### src/rtl/rf_pkg.sv
// Shared register-file definitions.
// Widths, zero constant and master FSM encoding.
package rf_pkg;

  localparam int REG_SIZE   = 32;
  localparam int INDEX_SIZE = 5;

  localparam logic [REG_SIZE-1:0] ZERO = '0;

  typedef enum logic [1:0] {
    IDLE  = 2'd0,
    ISSUE = 2'd1,
    WAIT  = 2'd2,
    RESP  = 2'd3
  } state_e;

endpackage

### src/rtl/rf_timeout_ctr.sv
// WAIT-cycle counter for the register-file access master.
// expired fires during the LIMIT-th enabled cycle.
module rf_timeout_ctr #(
  parameter int LIMIT = 15
) (
  input  logic clock,
  input  logic reset_n,
  input  logic clr,
  input  logic en,
  output logic expired
);

  localparam int W = $clog2(LIMIT + 1);

  logic [W-1:0] cnt_q;
  logic [W-1:0] cnt_d;
  logic [W-1:0] cnt_inc;

  // next count; stops advancing once the limit is hit
  always_comb begin
    cnt_inc = cnt_q + W'(1);
    expired = en && (cnt_inc == W'(LIMIT));
    cnt_d   = cnt_q;
    if (clr) begin
      cnt_d = '0;
    end else if (en && !expired) begin
      cnt_d = cnt_inc;
    end
  end

  // count register
  always_ff @(posedge clock) begin
    if (!reset_n) begin
      cnt_q <= '0;
    end else begin
      cnt_q <= cnt_d;
    end
  end

endmodule

### src/rtl/rf_access_master.sv
// Register-file access master: start/finish sequencing,
// operand capture and timeout guard.
module rf_access_master
  import rf_pkg::*;
#(
  parameter int REG_SIZE       = 32,
  parameter int INDEX_SIZE     = 5,
  parameter int TIMEOUT_CYCLES = 15
) (
  input  logic                  clock,
  input  logic                  reset_n,
  input  logic                  req_valid,
  output logic                  req_ready,
  input  logic [INDEX_SIZE-1:0] req_rs,
  input  logic [INDEX_SIZE-1:0] req_rt,
  input  logic                  req_we,
  input  logic [INDEX_SIZE-1:0] req_wa,
  input  logic [REG_SIZE-1:0]   req_wd,
  output logic                  rf_start,
  output logic                  rf_read_enabled,
  output logic [INDEX_SIZE-1:0] rf_read_addr_s,
  output logic [INDEX_SIZE-1:0] rf_read_addr_t,
  output logic                  rf_write_enabled,
  output logic [INDEX_SIZE-1:0] rf_write_addr,
  output logic [REG_SIZE-1:0]   rf_write_data,
  input  logic                  rf_finish,
  input  logic [REG_SIZE-1:0]   rf_outA,
  input  logic [REG_SIZE-1:0]   rf_outB,
  output logic                  rsp_valid,
  input  logic                  rsp_ready,
  output logic [REG_SIZE-1:0]   rsp_a,
  output logic [REG_SIZE-1:0]   rsp_b,
  output logic                  rsp_err,
  output logic [15:0]           access_count
);

  state_e state_q, state_d;

  logic                  rd_en_q, rd_en_d;
  logic                  wr_en_q, wr_en_d;
  logic [INDEX_SIZE-1:0] rs_q, rs_d;
  logic [INDEX_SIZE-1:0] rt_q, rt_d;
  logic [INDEX_SIZE-1:0] wa_q, wa_d;
  logic [REG_SIZE-1:0]   wd_q, wd_d;
  logic [REG_SIZE-1:0]   a_q, a_d;
  logic [REG_SIZE-1:0]   b_q, b_d;
  logic                  err_q, err_d;
  logic [15:0]           cnt_q, cnt_d;

  logic to_clr;
  logic to_en;
  logic to_expired;

  rf_timeout_ctr #(
    .LIMIT (TIMEOUT_CYCLES)
  ) u_timeout (
    .clock   (clock),
    .reset_n (reset_n),
    .clr     (to_clr),
    .en      (to_en),
    .expired (to_expired)
  );

  // next-state, request capture and response capture
  always_comb begin
    state_d = state_q;
    rd_en_d = rd_en_q;
    wr_en_d = wr_en_q;
    rs_d    = rs_q;
    rt_d    = rt_q;
    wa_d    = wa_q;
    wd_d    = wd_q;
    a_d     = a_q;
    b_d     = b_q;
    err_d   = err_q;
    cnt_d   = cnt_q;
    to_clr  = 1'b0;
    to_en   = 1'b0;
    unique case (state_q)
      IDLE: begin
        if (req_valid) begin
          rs_d    = req_rs;
          rt_d    = req_rt;
          wa_d    = req_wa;
          wd_d    = req_wd;
          rd_en_d = 1'b1;
          // r0 is hardwired to zero in the file
          wr_en_d = req_we && (req_wa != '0);
          state_d = ISSUE;
        end
      end
      ISSUE: begin
        to_clr  = 1'b1;
        state_d = WAIT;
      end
      WAIT: begin
        to_en = 1'b1;
        if (rf_finish) begin
          a_d     = rf_outA;
          b_d     = rf_outB;
          err_d   = 1'b0;
          cnt_d   = cnt_q + 16'd1;
          rd_en_d = 1'b0;
          wr_en_d = 1'b0;
          state_d = RESP;
        end else if (to_expired) begin
          a_d     = '0;
          b_d     = '0;
          err_d   = 1'b1;
          rd_en_d = 1'b0;
          wr_en_d = 1'b0;
          state_d = RESP;
        end
      end
      RESP: begin
        if (rsp_ready) begin
          state_d = IDLE;
        end
      end
      default: state_d = IDLE;
    endcase
  end

  // state and datapath registers
  always_ff @(posedge clock) begin
    if (!reset_n) begin
      state_q <= IDLE;
      rd_en_q <= 1'b0;
      wr_en_q <= 1'b0;
      rs_q    <= '0;
      rt_q    <= '0;
      wa_q    <= '0;
      wd_q    <= '0;
      a_q     <= '0;
      b_q     <= '0;
      err_q   <= 1'b0;
      cnt_q   <= '0;
    end else begin
      state_q <= state_d;
      rd_en_q <= rd_en_d;
      wr_en_q <= wr_en_d;
      rs_q    <= rs_d;
      rt_q    <= rt_d;
      wa_q    <= wa_d;
      wd_q    <= wd_d;
      a_q     <= a_d;
      b_q     <= b_d;
      err_q   <= err_d;
      cnt_q   <= cnt_d;
    end
  end

  assign req_ready        = (state_q == IDLE);
  assign rf_start         = (state_q == ISSUE);
  assign rsp_valid        = (state_q == RESP);
  assign rf_read_enabled  = rd_en_q;
  assign rf_read_addr_s   = rs_q;
  assign rf_read_addr_t   = rt_q;
  assign rf_write_enabled = wr_en_q;
  assign rf_write_addr    = wa_q;
  assign rf_write_data    = wd_q;
  assign rsp_a            = a_q;
  assign rsp_b            = b_q;
  assign rsp_err          = err_q;
  assign access_count     = cnt_q;

endmodule
### config.mk
export PLATFORM = ihp-sg13g2
export DESIGN_NAME = rf_access_master
export DESIGN_NICKNAME = d
export VERILOG_FILES = /design/src/rtl/rf_pkg.sv /design/src/rtl/rf_timeout_ctr.sv /design/src/rtl/rf_access_master.sv
export SDC_FILE = /design/constraint.sdc
export NUM_CORES = 1
export LEC_CHECK = 0
export ABC_CLOCK_PERIOD_IN_PS = 1700
export BUFFER_PORTS_ARGS = -buffer_cell sg13g2_buf_4
export CAP_MARGIN = 20
export CORE_MARGIN = 20
export CORE_UTILIZATION = 54
export DETAILED_ROUTE_END_ITERATION = 8
export MAX_ROUTING_LAYER = Metal4
export PLACE_DENSITY = 0.88
export SKIP_CTS_REPAIR_TIMING = 1
export SYNTH_ARGS = -nofsm -noshare
export SYNTH_HDL_FRONTEND = slang
export SYNTH_SLANG_ARGS = --single-unit
### constraint.sdc
create_clock -name clock -period 1.7 [get_ports clock]
set_input_delay 0.17 -clock clock [delete_from_list [all_inputs] [get_ports clock]]
set_output_delay 0.17 -clock clock [all_outputs]
set_load 0.005 [all_outputs]
# [After elaboration in Yosys (flattened, before gate mapping)]
# Cells that the tools add are included.
[op_classes] add_sub_neg=2 eq_ne=7 muxes=18 n_bitwise=1 reduce_logical=14
[ops] operator="$mux 32" count=3
[ops] operator="$add 16x1->16 const B" count=1
[ops] operator="$mux 1" count=8
[ops] operator="$mux 2" count=4
[ops] operator="$pmux 2 s4" count=1
[ops] operator="$reduce_and 2->1" count=3
[ops] operator="$reduce_and 3->1" count=2
[ops] operator="$reduce_bool 5->1" count=1
[ops] operator="$add 4x1->4 const B" count=1
[ops] operator="$eq 2x2->1 const B" count=2
[ops] operator="$eq 4x4->1 const B" count=1
[ops] operator="$pmux 1 s2" count=2
[ops] operator="$reduce_bool 2->1" count=2
[ops] operator="$logic_and 1x1->1" count=3
[ops] operator="$ne 3x3->1 const B" count=1
[ops] operator="$eq 2x1->1 const B" count=1
[ops] operator="$logic_not 2->1" count=1
[ops] operator="$ne 2x1->1 const B" count=1
[ops] operator="$ne 2x2->1 const B" count=1
[ops] operator="$reduce_or 2->1" count=1
[ops] operator="$logic_not 1->1" count=1
[ops] operator="$not 1->1" count=1
[word_totals] register_bits=136 inputBits=117 wordCells=54

# [Longest topological paths before layout]
# Gate-level depths: netlist of run 1.
[depth] word_depth=6 ltp_mapped=8 ltp_nobuf=4

# [Modules after synthesis]
# From an unflattened synthesis of run 1, not the netlist that was laid out.
[unflattened] hier_cells=569 hier_area_um2=10689.8
[by_module_without_submodules] module="rf_access_master" instances=1 cells_each=548 area_each_um2=10332.4
[by_module_without_submodules] module="rf_timeout_ctr" instances=1 cells_each=21 area_each_um2=357.4

# [Worst setup path after synthesis of run 1]
# No wires, ideal clock.
[synth_timing] path_kind="register -> register" startpoint="register state_q[0]" endpoint="register cnt_q[15] (netlist: access_count[15])" arrival_ns=0.953 required_ns=1.578 setup_slack_ns=0.625 stages_incl_launch_ff=8 synth_period_minus_slack_ns=1.075 cell_sequence="dfrbpq_1 buf_8 nand3b_1 buf_4 or3_1 buf_2 nor3_2 mux2_1"
[synth_via] elab_chain_cells=2
[synth_rtl] element="from (decl)" line_no="rf_access_master.sv:37" text="state_e state_q, state_d;"
[synth_rtl] element="from (signal assigned)" line_no="rf_access_master.sv:139" text="state_q <= state_d;"
[synth_rtl] element="$eq 2x2->1" line_no="rf_access_master.sv:79" text="unique case (state_q)"
[synth_rtl] element="$reduce_and 2->1 (no source line)"
[synth_rtl] element="to (signal assigned)" line_no="rf_access_master.sv:149" text="cnt_q <= cnt_d;"
[synth_rtl] element="to (decl)" line_no="rf_access_master.sv:48" text="logic [15:0] cnt_q, cnt_d;"
# No other way between the ends.
# A chain may end at the register's enable or synchronous reset.

# [Final worst setup path of run 1]
[layout_timing] startpoint="register state_q[0]" endpoint="register wd_q[18] (netlist: rf_write_data[18])"
[layout_via] elab_chain_cells=2
[layout_rtl] element="$logic_not 2->1" line_no="rf_access_master.sv:79"
[layout_rtl] element="$reduce_and 2->1 (no source line)"
[layout_rtl] element="to (signal assigned)" line_no="rf_access_master.sv:145" text="wd_q <= wd_d;"
[layout_rtl] element="to (decl)" line_no="rf_access_master.sv:44" text="logic [REG_SIZE-1:0] wd_q, wd_d;"
# No other way between the ends.

==> metrics.md, run 1 <==
| Metric | Value |
|---|---|
| Outcome | `complete, but fails checks` |
| Violated checks | `max-fanout violations` |
| Clock tree from TritonCTS | `done` |
| Max VDD drop | `0.007201 V` |
| Place WS | `341.4 ps` |
| CP max stage cell | `buf_1` |
| Commonest non-fill, non-tap cells in the layout | `buf_4, dfrbpq_1, tiehi` |
| First-pass GRT wire length | `47.43 mm` |
| Post-Place Cells | `1065` |
| Least-Margin Pin Slew | `429.2 ps` |
| Sequential area share after synthesis | `0.5928` |
| Worst hold path stage count | `3` |
| Clk_skew | `9.477 ps` |
| Register Area | `6662 µm²` |
| Synth Cell Area | `11240 µm²` |
| Max Clk Rate | `629.5 MHz` |
| HPWL Detailed | `23.82 mm` |
| Final Cycle Share | `0.9345` |
| Per-cell routed wire length | `35.78 µm` |
| Tmin final | `1589 ps` |
| Tap Count | `0` |
| Syn Area/Cell | `17.11 µm²` |
| Max cap viols | `0` |
| Htree depth | `5` |
| Via count | `7847` |
| Area of the die | `33950 µm²` |
| Crit start category | `register` |
| Remaining global-route overflow | `0` |
| Slew Limit Fails | `0` |
| Worst slew margin | `0.8288` |
| PortBufs | `249` |
| Worst-Skew Late Latency | `370 ps` |
| Vias per inst | `6.437` |
| Clock root cell | `buf_8` |
| Synth top area cells | `dfrbpq_1, a21oi_1, nand3_1, nand2_1, buf_1` |
| Ys flop type | `dfrbpq_1` |
| Setup crit end kind | `register` |
| Stages on worst setup path | `7` |
| Worst hold slack | `3.673 ps` |
| Vias in the first global route | `6371` |
| Final instance area | `19060 µm²` |
| Crit-path max FO | `8` |
| # fillers | `346` |
| Syn Inst Count | `657` |
| Final setup fails | `0` |
| Die Wd | `184.3 µm` |
| Critical path's largest stage delay | `220 ps` |
| # nets final | `1330` |
| Clk pin slew, worst setup/hold paths | `30 ps` |
| Synth Warn # | `1` |
| Initial antenna violation count | `0` |
| RSZ-0062 raised after global routing | `false` |
| Cell Rows | `37` |
| Fin Setup TNS | `0 ps` |
| Crit Path Class | `reg2reg` |
| Synth cell types | `30` |
| Layout cell share with drive strength beyond 1 | `0.2527` |
| Cell family with most CP delay | `buffers and inverters` |
| Initial DRC count | `892` |
| Clock Power Share | `0.427` |
| Final wirelength | `43.62 mm` |
| Int Pwr | `7.797 mW` |
| Gate power share | `0.097` |
| Commonest non-fill, non-tap cell in the layout | `buf_4` |
| Max-fanout violation count | `1` |
| Core ar. | `20140 µm²` |
| Final non-filler cell total | `1219` |
| All-layer global routing usage | `0.1716` |
| Data required, critical path | `1910 ps` |
| Number of synthesized register bits | `136` |
| I/O pin cnt | `250` |
| Number of CTS-inserted buffers | `49` |
| CP dominant cell by count | `buf_1` |
| Synthesis-to-layout area growth | `69.60%` |
| Post-Place Cell Area | `15930 µm²` |
| DR pass1 iterations | `5` |
| Worst hold path class | `in2reg` |
| Post-synth top area cell | `dfrbpq_1` |
| Worst-path cell chain | `buf_1 -> nor2_1 -> buf_1 -> buf_1 -> buf_1 -> nand3_1 -> a21oi_1` |
| Multi-input logic area | `3957 µm²` |
| Hold Fails Final Rpt | `0` |
| Worst r2r path cells | `7` |
| Pin count of the biggest net entering global routing | `17` |
| Lkg Pwr | `313.8 nW` |
| Starting Density | `0.5580` |
| Number of clock sinks | `136` |
| Total buffers and inverters traversed by the critical path | `4` |
| Final Wtd Congestion | `0.7080` |
| Chip height | `184.3 µm` |
| ANT cells | `0` |
| Clock tree buffer depth | `3` |
| Worst setup margin | `111.4 ps` |
| Power Total | `9.630 mW` |
| Switching power | `1.833 mW` |
| Sequential Power Share | `0.476` |
| Pwr dens | `505.3 nW/µm²` |
| Core Util, Final | `0.9464` |
| Sw Ratio | `0.1903` |
| Post-route ant nets | `0` |
| DRC viols | `0` |
| Critical path arrival | `1800 ps` |
| Synth top area share | `0.5928` |
## sequential cells by signal, summed over array words and instances (netlist names)
name	flops
rsp_err	1
rsp_a	32
rf_read_addr_s	5
state_q	2
rf_write_enabled	1
rf_read_addr_t	5
rsp_b	32
access_count	16
rf_write_data	32
u_timeout.cnt_q	4
rf_read_enabled	1
rf_write_addr	5
## power by group through the flow
stage	Clock (mW)	Sequential, mW	Combinational [mW]
2_1_floorplan	0	4.59	0.276
3_3_place_gp	0	4.60	0.666
3_5_place_dp	0	4.61	0.682
4_1_cts	4.01	4.57	0.699
5_1_grt	4.25	4.59	0.984
6_report	4.11	4.59	0.930
## cell usage after synthesis (2+ instances only)
cell type and instances:
a21o_1 2, nand2_1 122, or3_1 6, nand4_1 3, a21oi_1 127, nor3_2 2, dfrbpq_1 136, buf_4 4
buf_1 35, nand3b_1 3, nor3_1 6, nor2_1 14, and2_1 7, o21ai_1 14, inv_1 10, nor2b_1 6
and3_1 2, mux2_1 2, nand2b_1 3, nand3_1 116, xnor2_1 7, buf_2 21, buf_8 2
## cells by family after synthesis
kind of cell | Yosys count | share of synthesized area
buffers and inverters | 73 | 0.05441
other | 1 | 0.0006458
AND/OR/NAND/NOR | 295 | 0.2238
multiplexers | 2 | 0.003229
AO/OA/AOI/OAI | 143 | 0.1161
flip-flops | 136 | 0.5928
XOR/XNOR | 7 | 0.009041
## metal layers
| layer | track usage | vias to the layer above | part of all wire | wire length [µm] |
|---|---|---|---|---|
| Metal3 | 0.1686 | 626 | 0.36 | 15820 |
| Metal1 | - | 3343 | - | - |
| Metal4 | 0.001470 | 0 | 0.12 | 5090 |
| Metal5 | - | - | 0 | 0 |
| Metal2 | 0.3458 | 3878 | 0.52 | 22710 |
## final cells by class
class,instances,share of cell area
Clock buffer,49,0.07891
Clock inverter,8,0.002285
Inverter,11,0.003237
Multi-Input combinational cell,447,0.2076
Sequential cell,136,0.3495
Tie cell,136,0.05178
Timing Repair Buffer,432,0.3066
## final timing paths
kind              startpoint                 to  slack, ps
setup / recovery  state_q[0]  rf_write_data[18]        110
hold / removal    req_wd[17]  rf_write_data[17]          4
setup reg to reg  state_q[0]  rf_write_data[18]        110
hold reg to reg     rsp_a[4]           rsp_a[4]        310
## worst min-delay path: stages
cell,delay (ps)
buf_4,60
nand3_1,40
a21oi_1,60
(Power assumes the default switching activity.)
==> run 2: changes to the inputs <==
--- a/config.mk
+++ b/config.mk
@@ -5,15 +5,16 @@
 export SDC_FILE = /design/constraint.sdc
 export NUM_CORES = 1
 export LEC_CHECK = 0
-export ABC_CLOCK_PERIOD_IN_PS = 1700
+export ABC_CLOCK_PERIOD_IN_PS = 1280
 export BUFFER_PORTS_ARGS = -buffer_cell sg13g2_buf_4
 export CAP_MARGIN = 20
 export CORE_MARGIN = 20
-export CORE_UTILIZATION = 54
+export CORE_UTILIZATION = 45
 export DETAILED_ROUTE_END_ITERATION = 8
 export MAX_ROUTING_LAYER = Metal4
-export PLACE_DENSITY = 0.88
+export PLACE_DENSITY = 0.79
 export SKIP_CTS_REPAIR_TIMING = 1
 export SYNTH_ARGS = -nofsm -noshare
 export SYNTH_HDL_FRONTEND = slang
+export SYNTH_HIERARCHICAL = 1
 export SYNTH_SLANG_ARGS = --single-unit
==> constraint.sdc (replaced) <==
create_clock -name clock -period 1.28 [get_ports clock]
set_input_delay 0.128 -clock clock [delete_from_list [all_inputs] [get_ports clock]]
set_output_delay 0.128 -clock clock [all_outputs]
set_load 0.005 [all_outputs]
==> run 2 against run 1 <==
Net effect: critical path depth unchanged; non-clock buffer count up 14; total power up 31%; the run ends with negative hold slack, max-fanout violations, negative setup slack unresolved; cell count down 5.5%; core utilization down 13 points; register-to-register slack worse by 120 ps; sequential share of layout area up 0.37 points; largest cell class unchanged.
==> metrics.md, run 2 <==
| Metric | Value |
|---|---|
| Data required, critical path | `1500 ps` |
| Die Wd | `194.1 µm` |
| Worst slew margin | `0.8785` |
| Slew Limit Fails | `0` |
| Initial antenna violation count | `0` |
| Vias per inst | `5.482` |
| Setup crit end kind | `register` |
| Commonest non-fill, non-tap cell in the layout | `buf_4` |
| Clk pin slew, worst setup/hold paths | `20 ps` |
| Synth top area share | `0.6233` |
| Post-synth top area cell | `dfrbpq_1` |
| Power Total | `12.58 mW` |
| Top-count cell post-synth | `dfrbpq_1` |
| Number of clock sinks | `136` |
| Place WS | `30.83 ps` |
| Synth Warn # | `4` |
| Max VDD drop | `0.01083 V` |
| Least-Margin Pin Slew | `304.6 ps` |
| HPWL Detailed | `22.00 mm` |
| Tap Count | `0` |
| Syn Inst Count | `569` |
| RR Startpoint | `state_q[0]` |
| All-layer global routing usage | `0.1348` |
| Synth cell types | `31` |
| Crit Path Class | `reg2reg` |
| Critical path arrival | `1510 ps` |
| Max cap viols | `0` |
| Commonest cells post-synth | `dfrbpq_1, nor2_1, a22oi_1, a21oi_1, nand3_1` |
| Synthesis-to-layout area growth | `76.38%` |
| Reg-to-reg slack, setup | `-9 ps` |
| ANT cells | `0` |
| Clock tree buffer depth | `3` |
| Sequential Power Share | `0.483` |
| Worst r2r path cells | `7` |
| PortBufs | `249` |
| Chip height | `194.1 µm` |
| Worst hold path stage count | `3` |
| Starting Density | `0.4604` |
| Sw Ratio | `0.1737` |
| Commonest non-fill, non-tap cells in the layout | `buf_4, dfrbpq_1, tiehi` |
| Final Cycle Share | `1.007` |
| Final setup fails | `1` |
| Area of the die | `37690 µm²` |
| Int Pwr | `10.40 mW` |
| Core ar. | `23220 µm²` |
| Sequential area share after synthesis | `0.6233` |
| Final wirelength | `34.89 mm` |
| Outcome | `complete, but fails checks` |
| Number of CTS-inserted buffers | `49` |
| Initial DRC count | `529` |
| Clock root cell | `buf_8` |
| DR pass1 iterations | `5` |
| Pin count of the biggest net entering global routing | `17` |
| RSZ-0062 raised after global routing | `true` |
| Crit start category | `register` |
| Number of synthesized register bits | `136` |
| Max Clk Rate | `775.6 MHz` |
| Synth top area cells | `dfrbpq_1, a22oi_1, nor2_1, a21oi_1, nand3_1` |
| Hold EP | `rsp_b[23]` |
| First-pass GRT wire length | `41.29 mm` |
| Lkg Pwr | `486.0 nW` |
| Ys flop type | `dfrbpq_1` |
| Syn Area/Cell | `18.79 µm²` |
| I/O pin cnt | `250` |
| Gate power share | `0.097` |
| DRC viols | `0` |
| Switching power | `2.186 mW` |
| Pwr dens | `667.3 nW/µm²` |
| Worst Hold Launch | `rf_outB[23]` |
| Layout cell share with drive strength beyond 1 | `0.2839` |
| Violated checks | `negative hold slack, max-fanout violations, negative setup slack` |
| Worst setup margin | `-9.266 ps` |
| Clock Power Share | `0.421` |
| Max-fanout violation count | `1` |
| Vias in the first global route | `5718` |
| Clock tree from TritonCTS | `done` |
| Worst hold slack | `-9.266 ps` |
| Cell Rows | `40` |
| # fillers | `784` |
| Crit-path max FO | `8` |
| Synth Cell Area | `10690 µm²` |
| Post-route ant nets | `0` |
| Final Wtd Congestion | `0.7618` |
| Remaining global-route overflow | `0` |
| Worst hold path class | `in2reg` |
| Per-cell routed wire length | `30.29 µm` |
| Htree depth | `5` |
| Worst R2R End | `rf_write_data[21]` |
| Tmin final | `1289 ps` |
| Via count | `6315` |
| Hold Fails Final Rpt | `1` |
| # nets final | `1263` |
| Worst-Skew Late Latency | `370 ps` |
| Clk_skew | `10.28 ps` |
| Core Util, Final | `0.8120` |
## run 2: cell count changes after synthesis, moves of 4 or more
cell and change:
a21oi_1 -68, buf_1 -4, buf_8 +6, buf_2 -12
nand2_1 -68, nor2_1 +64, nor2b_1 -4, nand3_1 -61
a22oi_1 +64, xor2_1 +4, o21ai_1 -5
## run 2: power groups by stage
stage	sequential [mW]	clock, mW	combinational, mW
after CTS	6.07	5.29	0.911
after floorplan	6.09	0	0.365
final	6.07	5.29	1.22
after global routing	6.08	5.54	1.31
after global placement	6.10	0	0.888
after detailed placement	6.11	0	0.902
## run 2: through the flow
stage	area, µm²	setup TNS [ps]	cells
detailed placement	15430	0	982
floorplan	11660	0	703
global placement	15430	0	982
global route	18860	-814.8	1152
finish	18860	-9.266	1152
CTS	16980	-124.1	1039
## run 2: worst max-delay path, cell delays in order, from the launching register on
cell and delay (ps):
dfrbpq_1 200, buf_2 110, nor2_2 70, nand2_1 90, buf_1 170, buf_1 220
nand2_1 150, a21oi_1 140
## run 2: area by class of cell
| class | count | area [µm²] | area share |
|---|---|---|---|
| tie cells | 136 | 987.0 | 0.05234 |
| repair buffers | 446 | 6222 | 0.3299 |
| flip-flops and latches | 136 | 6662 | 0.3533 |
| clock buffers | 49 | 1504 | 0.07976 |
| multi-input cells | 367 | 3386 | 0.1795 |
| clock inverters | 8 | 43.55 | 0.002309 |
| inverters | 10 | 54.43 | 0.002886 |
## run 2: how the worst max path moves through the flow
stage / to / cells past startpoint / from / slack (ps)
6_report: rf_write_data[21] / 7 / state_q[0] / -9
5_1_grt: rf_write_data[21] / 7 / state_q[0] / -90
4_1_cts: req_ready / 5 / state_q[1] / -120
3_5_place_dp: rsp_a[7] / 8 / state_q[1] / 30
3_3_place_gp: access_count[8] / 5 / state_q[0] / 120
2_1_floorplan: rsp_a[11] / 10 / state_q[1] / 80
## run 2: layer usage
layer | routed length [µm] | global-route usage | part of all wire | up-vias
Metal5 | 0 | - | 0 | -
Metal3 | 14700 | 0.1592 | 0.42 | 210
Metal4 | 1630 | 0 | 0.047 | 0
Metal1 | - | - | - | 3128
Metal2 | 18560 | 0.2383 | 0.53 | 2977
## run 2: kinds of logic after synthesis
logic type / synth area share
compound gates: 0.1227
buf+inv: 0.05958
other cells: 0.001358
flops: 0.6233
mux: 0.003395
simple gates: 0.1762
xor+xnor: 0.01358
==> run 3: changes to the inputs <==
--- a/config.mk
+++ b/config.mk
@@ -13,6 +13,7 @@
 export DETAILED_ROUTE_END_ITERATION = 8
 export MAX_ROUTING_LAYER = Metal4
 export PLACE_DENSITY = 0.79
+export REMOVE_ABC_BUFFERS = 1
 export SKIP_CTS_REPAIR_TIMING = 1
 export SYNTH_ARGS = -nofsm -noshare
 export SYNTH_HDL_FRONTEND = slang
==> run 3 against run 2 <==
Net effect: the flow finishes with violations (max-fanout violations); highest routed layer unchanged; die area unchanged; combinational power about the same; sequential share of layout area about the same; flip-flop and latch count unchanged.
==> metrics.md, run 3 (same netlist as run 2, synthesis figures left out) <==
| Metric | Value |
|---|---|
| Final setup fails | `0` |
| Place WS | `12.71 ps` |
| Htree depth | `5` |
| Chip height | `194.1 µm` |
| Vias per inst | `5.662` |
| Hold Fails Final Rpt | `0` |
| Tmin final | `1274 ps` |
| Power Total | `12.67 mW` |
| Cell family with most CP delay | `buffers and inverters` |
| Max-fanout violation count | `1` |
| Least-Margin Pin Slew | `216.6 ps` |
| Crit start category | `register` |
| Final wirelength | `37.27 mm` |
| Final Wtd Congestion | `0.7737` |
| Total buffers and inverters traversed by the critical path | `3` |
| HPWL Detailed | `22.54 mm` |
| I/O pin cnt | `250` |
| Tap Count | `0` |
| Cell Rows | `40` |
| Synthesis-to-layout area growth | `76.19%` |
| # fillers | `774` |
| Final Cycle Share | `0.9954` |
| Post-route ant nets | `0` |
| Worst hold path class | `in2reg` |
| RSZ-0062 raised after global routing | `true` |
| Worst-Skew Late Latency | `370 ps` |
| Clk_skew | `11.77 ps` |
| Outcome | `complete, but fails checks` |
| Post-Place Cells | `979` |
| Clock root cell | `buf_8` |
| PortBufs | `249` |
| Initial DRC count | `438` |
| CP max stage cell | `dfrbpq_1` |
| Number of clock sinks | `136` |
| Max Clk Rate | `784.8 MHz` |
| Commonest non-fill, non-tap cell in the layout | `buf_4` |
| All-layer global routing usage | `0.1379` |
| Routed wl Metal3 | `15.87 mm` |
| Metal2 Wirelength | `19.33 mm` |
| Layout cell share with drive strength beyond 1 | `0.2788` |
| Worst setup margin | `5.827 ps` |
| Via count | `6540` |
| Crit-path max FO | `6` |
| Area of the die | `37690 µm²` |
| Critical path arrival | `1510 ps` |
| Core ar. | `23220 µm²` |
| Worst hold slack | `20.91 ps` |
| Highest routed layer | `Metal4` |
| Starting Density | `0.4604` |
| Critical path's largest stage delay | `170 ps` |
| Clock tree buffer depth | `3` |
| Setup crit start | `state_q[1]` |
| Setup crit end kind | `register` |
| Pwr dens | `672.4 nW/µm²` |
| RR Startpoint | `state_q[1]` |
| DRC viols | `0` |
| Crit Path Class | `reg2reg` |
| Max cap viols | `0` |
| Number of CTS-inserted buffers | `49` |
| Clk pin slew, worst setup/hold paths | `30 ps` |
| Metal4 wire len | `2.073 mm` |
| Die Wd | `194.1 µm` |
| Clock tree from TritonCTS | `done` |
| # nets final | `1266` |
| Slew Limit Fails | `0` |
| Lkg Pwr | `494.5 nW` |
| Worst Hold Launch | `req_we` |
| Data required, critical path | `1510 ps` |
| Remaining global-route overflow | `0` |
| Commonest non-fill, non-tap cells in the layout | `buf_4, tiehi, dfrbpq_1` |
| ANT cells | `0` |
| Violated checks | `max-fanout violations` |
| Per-cell routed wire length | `32.27 µm` |
| Worst slew margin | `0.9136` |
| Max VDD drop | `0.02349 V` |
| Pin count of the biggest net entering global routing | `17` |
| Initial antenna violation count | `0` |
| Vias in the first global route | `5791` |
| DR pass1 iterations | `5` |
| First-pass GRT wire length | `41.82 mm` |
| Final non-filler cell total | `1155` |
| Worst-path cell chain | `nor2b_2 -> inv_1 -> nor3_2 -> o21ai_1 -> buf_4 -> buf_1 -> a22oi_1 -> nor2_1` |
-- run 3: cell types whose count changed in the layout (fill, tap and decap cells not counted), sizes merged --
cell | previous run | this run
buf | 383 | 384
dlygate4sd3 | 112 | 114
-- run 3: through the flow --
step                      setup TNS (ps)  utilization  instance area (µm²)
after floorplan                  -114870            -                11080
after global placement                 0       0.6609                15350
after detailed placement               0       0.6609                15350
after CTS                         -72.39       0.7276                16900
after global routing              -561.8       0.8112                18840
final                                  0       0.8112                18840
-- run 3: area by class of cell --
class                   instances  area [µm²]  share of cell area
flip-flops and latches        136        6664              0.3538
repair buffers                449        6200              0.3291
multi-input cells             367        3386              0.1797
clock buffers                  49        1504             0.07984
tie cells                     136       987.0             0.05239
inverters                      10       54.43            0.002889
clock inverters                 8       43.55            0.002311
-- run 3: worst paths after layout --
path | to | cells after the start | slack [ps]
max | rsp_b[9] | 8 | 6
min | rf_write_enabled | 4 | 20
max reg2reg | rsp_b[9] | 8 | 6
min reg2reg | rf_write_data[1] | 2 | 300
-- run 3: power breakdown --
part	switching [mW]	total (mW)	internal, mW
sequential	0.0808	6.08	6.00
clock	1.65	5.37	3.72
combinational	0.537	1.23	0.689
-- run 3: worst reg2reg max path, delay by kind of cell (launching register included) --
kind	cells	stage delay [ps]
buf+inv	3	400
compound gates	2	310
simple gates	3	260
flops	1	170
-- run 3: metal layers --
metal	track usage	vias up
Metal3	0.1712	281
Metal1	-	3119
Metal2	0.2332	3140
Metal4	0	0
Metal5	-	-
